===== src/rtl/param_sram.sv =====
// rtl/param_sram.sv - byte-enabled single-port SRAM with self-clearing sweep
//
// Purpose: DEPTH x DATA_WIDTH word memory with per-byte write enables and a
// one-cycle registered read. After reset, or on a clr pulse, the array is
// zeroed by a sweep of one address per cycle. Accesses are accepted only
// while ready is high.
//
// Ports:
//   clk    - single clock, all state changes on the rising edge
//   rst    - asynchronous active-low reset
//   req    - access request, accepted when ready is high
//   wren   - 1 = write, 0 = read
//   addr   - word address
//   wdata  - write data
//   be     - byte enables, bit i covers wdata[8i+7:8i]
//   clr    - single-cycle request to re-zero the whole array
//   rdata  - registered read data, held between reads
//   rvalid - one-cycle pulse marking new rdata
//   ready  - high when the array is idle and accepting accesses

module param_sram #(
    parameter int DATA_WIDTH = 16,
    parameter int ADDR_WIDTH = 4
) (
    input  logic                    clk,
    input  logic                    rst,
    input  logic                    req,
    input  logic                    wren,
    input  logic [ADDR_WIDTH-1:0]   addr,
    input  logic [DATA_WIDTH-1:0]   wdata,
    input  logic [DATA_WIDTH/8-1:0] be,
    input  logic                    clr,
    output logic [DATA_WIDTH-1:0]   rdata,
    output logic                    rvalid,
    output logic                    ready
);

    localparam int DEPTH  = 2 ** ADDR_WIDTH;
    localparam int NBYTES = DATA_WIDTH / 8;

    typedef enum logic {
        CLEAR = 1'b0,
        IDLE  = 1'b1
    } state_t;

    state_t                  state;
    logic [ADDR_WIDTH-1:0]   counter;
    logic [DATA_WIDTH-1:0]   mem [DEPTH];

    // clr takes priority over a request presented in the same cycle.
    logic acc_write;
    logic acc_read;

    assign acc_write = (state == IDLE) && !clr && req && wren;
    assign acc_read  = (state == IDLE) && !clr && req && !wren;

    // Array storage has no reset; the sweep started by reset zeroes it.
    always_ff @(posedge clk) begin
        if (state == CLEAR) begin
            mem[counter] <= '0;
        end else if (acc_write) begin
            for (int i = 0; i < NBYTES; i++) begin
                if (be[i]) begin
                    mem[addr][8*i +: 8] <= wdata[8*i +: 8];
                end
            end
        end
    end

    always_ff @(posedge clk or negedge rst) begin
        if (!rst) begin
            state   <= CLEAR;
            counter <= '0;
            ready   <= 1'b0;
            rvalid  <= 1'b0;
            rdata   <= '0;
        end else begin
            case (state)
                CLEAR: begin
                    rvalid <= 1'b0;
                    if (clr) begin
                        counter <= '0;
                    end else if (&counter) begin
                        // Last address is cleared on this edge.
                        state   <= IDLE;
                        ready   <= 1'b1;
                        counter <= '0;
                    end else begin
                        counter <= counter + 1'b1;
                    end
                end
                IDLE: begin
                    if (clr) begin
                        state   <= CLEAR;
                        ready   <= 1'b0;
                        counter <= '0;
                        rvalid  <= 1'b0;
                    end else if (acc_read) begin
                        rdata  <= mem[addr];
                        rvalid <= 1'b1;
                    end else begin
                        rvalid <= 1'b0;
                    end
                end
                default: begin
                    state   <= CLEAR;
                    ready   <= 1'b0;
                    counter <= '0;
                    rvalid  <= 1'b0;
                end
            endcase
        end
    end

endmodule


===== config.mk =====
export PLATFORM = asap7
export DESIGN_NAME = param_sram
export DESIGN_NICKNAME = d
export VERILOG_FILES = /design/src/rtl/param_sram.sv
export SDC_FILE = /design/constraint.sdc
export NUM_CORES = 1
export LEC_CHECK = 0
export BUFFER_PORTS_ARGS = -buffer_cell BUFx4_ASAP7_75t_R
export CAP_MARGIN = 25
export CORE_UTILIZATION = 56
export CORNER = TC
export CTS_CLUSTER_DIAMETER = 8
export DETAILED_ROUTE_END_ITERATION = 8
export PLACE_DENSITY = 0.8
export SYNTH_ARGS = -nofsm -noshare
export SYNTH_HDL_FRONTEND = slang
export SYNTH_SLANG_ARGS = --single-unit
export TNS_END_PERCENT = 30

===== constraint.sdc =====
# times in ps, capacitances in fF
create_clock -name clk -period 270 [get_ports clk]
set_input_delay 54 -clock clk [delete_from_list [all_inputs] [get_ports clk]]
set_output_delay 54 -clock clk [all_outputs]
set_load 5 [all_outputs]

==> qor.csv, run 1 <==
stage,metric,value,unit
detailed_routing,drtPass1Iterations,4,
placed_design,placed_cell_area,204,sq um
floorplanning,die-area,437,sq um
floorplanning,row_count,69,
pwr,ir_worst_vdd,4.39,mV
layout,drive_gt1_frac,0.299,
detailed_routing,drt-total-wl,4.10,mm
timing,hold_viol_final,0,
placed_design,dp_hpwl,2.71,mm
setup_path,reg2reg_slack,-7,ps
detailed_routing,wl_per_cell,2.38,um
setup_path,required,354,ps
detailed_routing,drtIter0Drc,262,
detailed_routing,dr_total_vias,13400,
floorplanning,fp.dieH,20.9,um
clock_network,clkTransAtPathRegs,16,ps
layout,nFillCells,1711,
grt,grt_pass1_vias,11900,
clock_network,max-clock-path-buffers,3,
setup_path,r2r_cells,7,
min_path,holdPathStages,3,
timing,min_period,277,ps
detailed_routing,antenna_left,0,
setup_path,r2r-start,state,
placed_design,dp_slack,-11.5,ps
detailed_routing,dr_wl_m3,1.95,mm
pwr,leakage,217,nW
timing,setup_viol,25,
setup_path,criticalPathCategory,reg2reg,
pwr,p_per_area,14000,nW/um^2
run_status,run_status,finished with violations,
flow_run,maxCapViolations,0,
clock_network,cts_root_buf,BUFx4,
setup_path,worstSetupEndpointType,register,
setup_path,crit_path_max_fanout,8,
placed_design,port_buffers,44,
layout,n_antenna_cell,0,
timing,finalMaxSlewViolations,0,
run_status,failed_checks,negative setup slack,
timing,slew_headroom,0.594,
placed_design,gp_congestion,0.610,
detailed_routing,m4WireLength,522,um
yosys,synth_top_area_cell,DFFHQNx1,
layout,multi_input_area,99.6,sq um
clock_network,clk_latency,95,ps
yosys,synth_top_flop_cell,DFFHQNx1,
timing,rsz0062_at_grt,true,
floorplanning,core_area,351,sq um
grt,grt_max_degree,30,
layout,final_area,218,sq um
yosys,yosysSeqAreaShare,0.416,
min_path,worstHoldStart,clr,
yosys,synthArstFlopShare,0.0824,
timing,fmax,3.62,GHz
yosys,synth_cell_types,34,
grt,grt_first_pass_wirelength,6.14,mm
yosys,synth_common_cells,"256 x DFFHQNx1, 255 x AO21x1, 179 x NOR2x1, 128 x NAND2x1, 116 x AND2x2",
min_path,hold_path.class,in2reg,
clock_network,cts_sinks,279,
grt,grt.overflow.total,0,
detailed_routing,viasPerCell,7.77,
layout,syn_to_final_growth,8.67,%
grt,grt_usage,0.108,
clock_network,htreeDepth,2,
setup_path,worst_ep_arrival_time,361,ps
yosys,synth_top_area_frac,0.373,
timing,worst_slack,-6.55,ps
yosys,ys_ff_latch,279,
clock_network,cts_buffers,34,
layout,postLayoutCoreUtil,0.620,
clock_network,cts_tree,done,
yosys,synthTopCellsByArea,"DFFHQNx1 37%, AO21x1 11%, NOR2x1 7.8%, OAI21x1 5.6%, NAND2x1 5.6%",
yosys,postSynthCellCount,1476,
yosys,avgSynthCellArea,0.136,sq um
yosys,netlist_area,200,sq um
detailed_routing,wl_m2,1.57,mm
floorplanning,io_pins,45,
timing,tightest_slew,130,ps
min_path,hold-path-endpoint,state,
timing,post-route-period-util,1.02,
detailed_routing,drt_drc_violations_left,0,
timing,skew,8.23,ps
yosys,yosysMostFrequentCell,DFFHQNx1,
setup_path,r2r_end,mem[4][4],
layout,seq_area,83.4,sq um
floorplanning,die_w,20.9,um
layout,nets,1588,
setup_path,start_kind,register,
yosys,ys.warnings.count,1,
floorplanning,start_util,0.570,
-- through the flow --
stage / total power [W] / hold slack (ps) / std cells / TNS [ps]
floorplan: 0.00202 / 32.8 / 1498 / -26.4
global placement: 0.00208 / 50.7 / 1639 / -53.1
detailed placement: 0.00209 / 51.3 / 1639 / -108
global route: 0.00312 / 3.01 / 1724 / -583
CTS: 0.00304 / 3.32 / 1709 / -6.27
finish: 0.00306 / 5.00 / 1724 / -65.1
-- cell families after synthesis --
logic type | Yosys count | synth area share
AOI/OAI and AO/OA | 471 | 0.243
xor gates and xnor gates | 3 | 0.00240
buffers and inverters | 194 | 0.0971
DFF | 279 | 0.416
other | 1 | 0.000218
and+or+nand+nor | 528 | 0.241
-- flip-flops by register name (all words and copies together), names as in the netlist --
| name | flops |
|---|---|
| state | 1 |
| rdata | 16 |
| ready | 1 |
| rvalid | 1 |
| mem | 256 |
| counter | 4 |
-- cell type report --
cell class	instances	share of cell area
multi-input combinational	1002	0.458
timing repair buffer	161	0.0856
tie	23	0.00462
clock buffer	61	0.0381
sequential	279	0.383
inverter	60	0.0124
tap	138	0.0185
-- worst max-delay path by stage --
stage                        from         end  cells past startpoint
final                       state   mem[4][4]                      7
after detailed placement  addr[0]   rdata[14]                      7
after floorplan             state  mem[1][13]                      8
after global placement    addr[0]   rdata[14]                      7
after CTS                   state   mem[4][6]                      7
after global routing        state   mem[4][4]                      7
-- repair_timing --
| item | 4_1_cts | 5_1_grt |
|---|---|---|
| hold buffers | 2 | 0 |
| pin swaps | 1 | 5 |
| setup buffers | 6 | 7 |
| resized for setup | 9 | 79 |
| cloned | 1 | 8 |
| endpoints found under the setup margin | 92 | 231 |
| hold endpoints to repair | 23 | 0 |
-- placed cells by master (no fill, tap or decap), types with 30 or more instances in the layout --
| cell type | Yosys | final |
|---|---|---|
| AND2x2 | 116 | 114 |
| AO21x1 | 255 | 247 |
| AO21x2 | 22 | 30 |
| AOI22x1 | 48 | 48 |
| BUFx3 | 37 | 51 |
| BUFx4 | 0 | 43 |
| BUFx6f | 50 | 60 |
| BUFx8 | 0 | 32 |
| DFFHQNx1 | 256 | 256 |
| INVx1 | 58 | 57 |
| NAND2x1 | 128 | 109 |
| NOR2x1 | 179 | 175 |
| OA211x2 | 33 | 33 |
| OAI21x1 | 97 | 97 |
-- critical path: stages, from the launching register on --
cell and delay, ps:
DFFASRHQNx1 74, NOR2x2 25, BUFx3 25, AND5x1 44, AO21x2 29, BUFx6f 25, NOR2x1 14, AO21x1 25
-- layer usage --
layer,up-vias,track usage,part of all wire
M1,5095,-,-
M2,7275,0.274,0.38
M3,944,0.212,0.47
M4,76,0.0233,0.13
M5,5,0.0169,0.015
M6,2,0,0.00049
M7,-,0,0
-- power by group --
group	switching (W)	total (W)	internal [W]
Clock	0.000429	0.000981	0.000552
Sequential	0.000108	0.00156	0.00146
Combinational	0.000223	0.000513	0.000290
(Power assumes the default switching activity.)
==> run 2: changes to the inputs <==
--- a/config.mk
+++ b/config.mk
@@ -7,11 +7,13 @@
 export LEC_CHECK = 0
 export BUFFER_PORTS_ARGS = -buffer_cell BUFx4_ASAP7_75t_R
 export CAP_MARGIN = 25
-export CORE_UTILIZATION = 56
+export CORE_UTILIZATION = 38
 export CORNER = TC
 export CTS_CLUSTER_DIAMETER = 8
 export DETAILED_ROUTE_END_ITERATION = 8
-export PLACE_DENSITY = 0.8
+export PLACE_DENSITY = 0.59
+export RECOVER_POWER = 25
+export REMOVE_ABC_BUFFERS = 1
 export SYNTH_ARGS = -nofsm -noshare
 export SYNTH_HDL_FRONTEND = slang
 export SYNTH_SLANG_ARGS = --single-unit
==> run 2 against run 1 <==
  * The flow still finishes with violations (negative setup slack)
  * Critical path depth decreased by 1
  * Combinational power about the same
  * Power increased by 0.28%
  * Flip-flop and latch count unchanged
  * Register-to-register slack about the same
  * Worst setup slack got worse by 0.95 ps
  * Clock power increased by 2%
==> qor.csv, run 2 (same netlist as run 1, synthesis figures left out) <==
stage,metric,value,unit,change
detailed_routing,drtPass1Iterations,4,,unchanged
clock_network,clk_latency,86,ps,-9 ps
timing,slew_headroom,0.576,,-0.0187
setup_path,crit_family,simple AND/OR/NAND/NOR gates,,
run_status,failed_checks,negative setup slack,,
timing,tightest_slew,136,ps,+5.99 ps
setup_path,crit_path_cell_trace,NOR2x2 > OA211x2 > BUFx6f > AND2x6 > NAND2x1 > OAI21x1,,
setup_path,start_kind,register,,
grt,grt_first_pass_wirelength,6.55,mm,+6.7%
floorplanning,row_count,84,,+22%
detailed_routing,viasPerCell,7.56,,-2.8%
timing,min_period,277,ps,+0.951 ps
clock_network,cts_sinks,279,,unchanged
timing,finalMaxSlewViolations,0,,unchanged
min_path,worstHoldStart,clr,,
setup_path,r2r_cells,6,,-1
pwr,leakage,218,nW,+0.39%
detailed_routing,antenna_left,0,,unchanged
detailed_routing,drt-total-wl,4.43,mm,+8.1%
timing,fmax,3.60,GHz,-0.34%
grt,grt_usage,0.0834,,-0.0247
setup_path,criticalPathCategory,reg2reg,,
clock_network,max-clock-path-buffers,3,,unchanged
grt,grt_pass1_vias,11500,,-3.7%
timing,post-route-period-util,1.03,,+0.00352
floorplanning,start_util,0.386,,-0.185
setup_path,worstSetupEndpointType,register,,
layout,drive_gt1_frac,0.284,,-0.0152
min_path,hold_path.class,in2reg,,
detailed_routing,dr_wl_m3,2.09,mm,+7.6%
flow_run,maxCapViolations,0,,unchanged
clock_network,cts_tree,done,,
min_path,hold-path-endpoint,counter[1],,
layout,largest_reg_flops,256,,unchanged
timing,worst_slack,-7.50,ps,-0.951 ps
layout,fin_cells,1726,,+0.12%
placed_design,dp_hpwl,2.91,mm,+7.2%
layout,nets,1575,,-0.82%
timing,rsz0062_at_grt,true,,
placed_design,port_buffers,44,,unchanged
setup_path,critPathSlowestCell,DFFASRHQNx1,,
floorplanning,core_area,519,sq um,+48%
setup_path,required,348,ps,-6 ps
layout,nFillCells,2463,,+44%
setup_path,critPathBufInv,1,,-1
setup_path,r2r_end,mem[3][6],,
clock_network,cts_buffers,17,,-50%
setup_path,max_stage_delay,72,ps,-2 ps
detailed_routing,drt_drc_violations_left,0,,unchanged
clock_network,clkTransAtPathRegs,18,ps,+2 ps
grt,grt.overflow.total,0,,unchanged
layout,final_common_cell,DFFHQNx1,,
placed_design,dp_cells,1671,,+2.0%
placed_design,gp_congestion,0.587,,-3.7%
detailed_routing,dr_total_vias,13000,,-2.7%
layout,n_antenna_cell,0,,unchanged
detailed_routing,drtIter0Drc,256,,-2.3%
layout,syn_to_final_growth,8.81,%,
clock_network,cts_root_buf,BUFx8,,
min_path,holdPathStages,3,,unchanged
layout,largest_registers,"mem (256), rdata (16), counter (4)",,
layout,regMostFlops,mem,,
pwr,p_per_area,14100,nW/um^2,+0.16%
timing,hold_viol_final,0,,unchanged
run_status,run_status,finished with violations,,
timing,skew,9.46,ps,+1.23 ps
setup_path,crit_path_max_fanout,16,,+8
floorplanning,fp.dieH,25.0,um,+19%
setup_path,reg2reg_slack,-7,ps,about the same
floorplanning,die_w,25.0,um,+19%
clock_network,htreeDepth,1,,-1
floorplanning,io_pins,45,,unchanged
setup_path,worst_ep_arrival_time,356,ps,-5 ps
grt,grt_max_degree,43,,+43%
detailed_routing,wl_per_cell,2.57,um,+8.0%
timing,setup_viol,85,,+240%
setup_path,r2r-start,state,,
timing,tns,-231,ps,-166 ps
detailed_routing,wl_m2,1.94,mm,+24%
floorplanning,die-area,623,sq um,+42%
layout,most-common-layout-cells,"256 x DFFHQNx1, 250 x AO21x1, 177 x NOR2x1, 115 x AND2x2, 106 x NAND2x1",,
detailed_routing,m4WireLength,325,um,-38%
pwr,ir_worst_vdd,6.25,mV,+42%
-- run 2: changes by cell type in the layout (fill, tap and decap cells not counted), moves of 6 or more --
cell,previous run,this run
AND2x6,7,13
BUFx8,32,3
BUFx16f,0,14
BUFx4f,13,4
AND2x4,11,5
BUFx2,19,3
-- run 2: through the flow --
step,cell area [sq um],hold WS (ps),worst slack [ps],total power [W],util
2_1_floorplan,184,32.8,-128,0.00198,-
3_3_place_gp,205,50.7,-16.9,0.00209,0.395
3_5_place_dp,205,51.2,-17.4,0.00209,0.395
4_1_cts,215,14.8,-5.26,0.00307,0.414
5_1_grt,218,15.3,-11.1,0.00314,0.420
6_report,218,18.4,-7.50,0.00307,0.420
-- run 2: area by class of cell --
type,instances,area [sq um],area share
Tie cell,23,1.01,0.00462
Multi-Input combinational cell,1004,99.8,0.458
Clock inverter,6,0.773,0.00355
Sequential cell,279,83.4,0.383
Timing Repair Buffer,163,18.6,0.0855
Tap cell,168,4.90,0.0225
Clock buffer,23,6.72,0.0308
Inverter,60,2.70,0.0124
-- run 2: worst max-delay path by stage --
stage | from | slack (ps) | depth (start not counted) | end
3_5_place_dp | addr[0] | -17 | 7 | rdata[7]
4_1_cts | state | -5 | 5 | rdata[2]
3_3_place_gp | addr[0] | -17 | 7 | rdata[6]
5_1_grt | state | -11 | 6 | mem[2][3]
6_report | state | -7 | 6 | mem[3][6]
2_1_floorplan | state | -128 | 5 | rdata[0]
-- run 2: tightest hold or removal path: cells and delay by family --
kind | cells | cell delay, ps
buffers and inverters | 2 | 43
and+or+nand+nor | 1 | 20
-- run 2: per-layer routing --
metal / global-route usage / part of all wire
M7: 0 / 0
M6: 0 / 0
M5: 0.0107 / 0.017
M4: 0.0160 / 0.073
M3: 0.166 / 0.47
M2: 0.212 / 0.44
-- run 2: where the power goes --
group | switching, W | internal [W] | leakage, nW
combinational | 0.000222 | 0.000290 | 146
clock | 0.000451 | 0.000545 | 11.3
sequential | 0.000106 | 0.00145 | 60.1
total | 0.000780 | 0.00229 | 218
-- run 2: what timing repair did --
action                     in CTS  in global routing
hold endpoints to repair       23                  0
hold buffers                    2                  0
pin swaps                       7                 17
setup endpoints to repair     162                204
setup buffers                   6                  8
cloned                          6                  4
gates resized for setup        30                 54
==> run 3: changes to the inputs <==
--- a/config.mk
+++ b/config.mk
@@ -7,11 +7,12 @@
 export LEC_CHECK = 0
 export BUFFER_PORTS_ARGS = -buffer_cell BUFx4_ASAP7_75t_R
 export CAP_MARGIN = 25
-export CORE_UTILIZATION = 38
+export CORE_UTILIZATION = 50
 export CORNER = TC
+export CTS_BUF_LIST = BUFx8_ASAP7_75t_R
 export CTS_CLUSTER_DIAMETER = 8
 export DETAILED_ROUTE_END_ITERATION = 8
-export PLACE_DENSITY = 0.59
+export PLACE_DENSITY = 0.73
 export RECOVER_POWER = 25
 export REMOVE_ABC_BUFFERS = 1
 export SYNTH_ARGS = -nofsm -noshare
==> run 3 against run 2 <==
  * Clock power fell by 2.7%
  * First-iteration DRC count rose by 20%
  * Die area fell by 22%
  * Largest cell class unchanged
  * Clock-buffer cell count rose by 19
  * The run now ends clean
  * Power fell by 1.2%
  * Maximum frequency rose by 4.0%
  * Largest power group unchanged
  * Critical path depth rose by 1
==> qor.csv, run 3 (same netlist as run 1, synthesis figures left out) <==
stage,metric,value,unit,change
floorplanning,fp.dieH,22.0,um,-12%
timing,slew_headroom,0.640,,+0.0643
timing,hold_viol_final,0,,unchanged
timing,min_period,267,ps,-10.8 ps
timing,rsz0062_at_grt,true,,
timing,tightest_slew,115,ps,-20.6 ps
detailed_routing,drtPass1Iterations,4,,unchanged
clock_network,cts_buffers,34,,+17
pwr,ir_worst_vdd,5.36,mV,-14%
setup_path,reg2reg_slack,3,ps,+11 ps
timing,finalMaxSlewViolations,0,,unchanged
floorplanning,die_w,22.0,um,-12%
floorplanning,core_area,394,sq um,-24%
layout,largest_reg_flops,256,,unchanged
detailed_routing,dr_total_vias,13000,,-0.67%
grt,grt.overflow.total,0,,unchanged
clock_network,cts_root_buf,BUFx8,,
detailed_routing,viasPerCell,7.55,,about the same
setup_path,r2r-start,state,,
min_path,worstHoldStart,clr,,
timing,fmax,3.75,GHz,+4.0%
layout,most-common-layout-cells,"256 x DFFHQNx1, 255 x AO21x1, 179 x NOR2x1, 128 x NAND2x1, 115 x AND2x2",,
grt,grt_max_degree,47,,+9.3%
placed_design,dp_slack,-14.0,ps,+3.40 ps
detailed_routing,antenna_left,0,,unchanged
run_status,run_status,"finished, final reports clean",,
setup_path,criticalPathCategory,reg2reg,,
setup_path,crit_path_cell_trace,NOR2x2 > BUFx6f > AND3x4 > AO32x1 > BUFx6f > BUFx3 > OAI21x1,,
setup_path,max_stage_delay,67,ps,-5 ps
detailed_routing,drtIter0Drc,308,,+20%
timing,post-route-period-util,0.988,,-0.0399
timing,skew,5.78,ps,-3.67 ps
setup_path,crit_path_max_fanout,15,,-1
layout,regMostFlops,mem,,
layout,drive_gt1_frac,0.260,,-0.0243
clock_network,max-clock-path-buffers,3,,unchanged
setup_path,required,336,ps,-12 ps
clock_network,clkTransAtPathRegs,15,ps,-4 ps
layout,n_antenna_cell,0,,unchanged
setup_path,start_kind,register,,
layout,nets,1572,,-0.19%
clock_network,htreeDepth,2,,+1
grt,grt_usage,0.0975,,+0.0141
layout,postLayoutCoreUtil,0.545,,+0.125
setup_path,worst_ep_arrival_time,333,ps,-23 ps
layout,final_common_cell,DFFHQNx1,,
placed_design,gp_congestion,0.564,,-3.9%
floorplanning,start_util,0.509,,+0.123
detailed_routing,wl_per_cell,2.30,um,-10%
floorplanning,row_count,73,,-13%
setup_path,startpoint,state,,
timing,worst_slack,3.29,ps,+10.8 ps
detailed_routing,drt-total-wl,3.95,mm,-11%
placed_design,port_buffers,44,,unchanged
grt,grt_first_pass_wirelength,6.08,mm,-7.2%
min_path,hold_path.class,in2reg,,
pwr,leakage,211,nW,-3.1%
placed_design,dp_hpwl,2.72,mm,-6.4%
layout,syn_to_final_growth,7.10,%,
pwr,p_per_area,14100,nW/um^2,+0.38%
setup_path,worstSetupEndpointType,register,,
clock_network,cts_sinks,279,,unchanged
layout,largest_registers,"mem (256), rdata (16), counter (4)",,
clock_network,clk_latency,81,ps,-5 ps
detailed_routing,drt_drc_violations_left,0,,unchanged
setup_path,critPathSlowestCell,DFFASRHQNx1,,
grt,grt_pass1_vias,11600,,+0.82%
clock_network,cts_tree,done,,
timing,tns,0,ps,+231 ps
setup_path,crit_top_cell,BUFx6f,,
floorplanning,io_pins,45,,unchanged
floorplanning,die-area,485,sq um,-22%
timing,setup_viol,0,,-100%
flow_run,maxCapViolations,0,,unchanged
[run 3: area by class of cell]
class / count / area, sq um
inverter: 60 / 2.70
tie: 23 / 1.01
timing repair buffer: 145 / 17.1
sequential: 279 / 83.4
clock buffer: 42 / 7.35
tap: 146 / 4.26
clock inverter: 18 / 0.860
multi-input combinational: 1002 / 97.9
fill: 1896 / 179
[run 3: timing repair]
| action | CTS | global route |
|---|---|---|
| hold buffers | 3 | 0 |
| setup endpoints to repair | 48 | 118 |
| cloned | 0 | 0 |
| hold endpoints to repair | 23 | 0 |
| pin swaps | 1 | 3 |
| setup buffers | 0 | 2 |
| resized for setup | 5 | 15 |
[run 3: path summary, 6_finish.rpt]
path / to / cells after the start
max in group asynchronous: rdata[6] / 4
min reg2reg: mem[3][9] / 1
min in group asynchronous: rdata[10] / 3
max: mem[3][4] / 7
min: counter[1] / 3
max reg2reg: mem[3][4] / 7
[run 3: report_power, final]
group | total [W] | internal, W | switching [W]
logic | 0.000500 | 0.000284 | 0.000215
clock network | 0.000969 | 0.000538 | 0.000431
registers | 0.00156 | 0.00146 | 0.000104
[run 3: per-stage QoR]
step           std cells  cell area [sq um]  total power, W  hold slack [ps]
6_report            1715                214         0.00303             17.5
5_1_grt             1715                214         0.00311             14.6
4_1_cts             1713                214         0.00303             11.2
3_5_place_dp        1650                205         0.00209             51.2
3_3_place_gp        1650                205         0.00209             50.7
2_1_floorplan       1364                184         0.00198             32.8
[run 3: critical path, delay by kind of cell, from the launching register on]
kind | cells | cell delay, ps
compound gates | 2 | 44
flops | 1 | 67
simple gates | 2 | 54
buf+inv | 3 | 77
[run 3: layer usage]
| layer | wire length, um | track usage | up-vias |
|---|---|---|---|
| M4 | 352 | 0.0179 | 74 |
| M7 | 0 | 0 | - |
| M1 | - | - | 5062 |
| M2 | 1550 | 0.234 | 7112 |
| M6 | 0 | 0 | 0 |
| M5 | 66 | 0.0144 | 2 |
| M3 | 1970 | 0.206 | 703 |
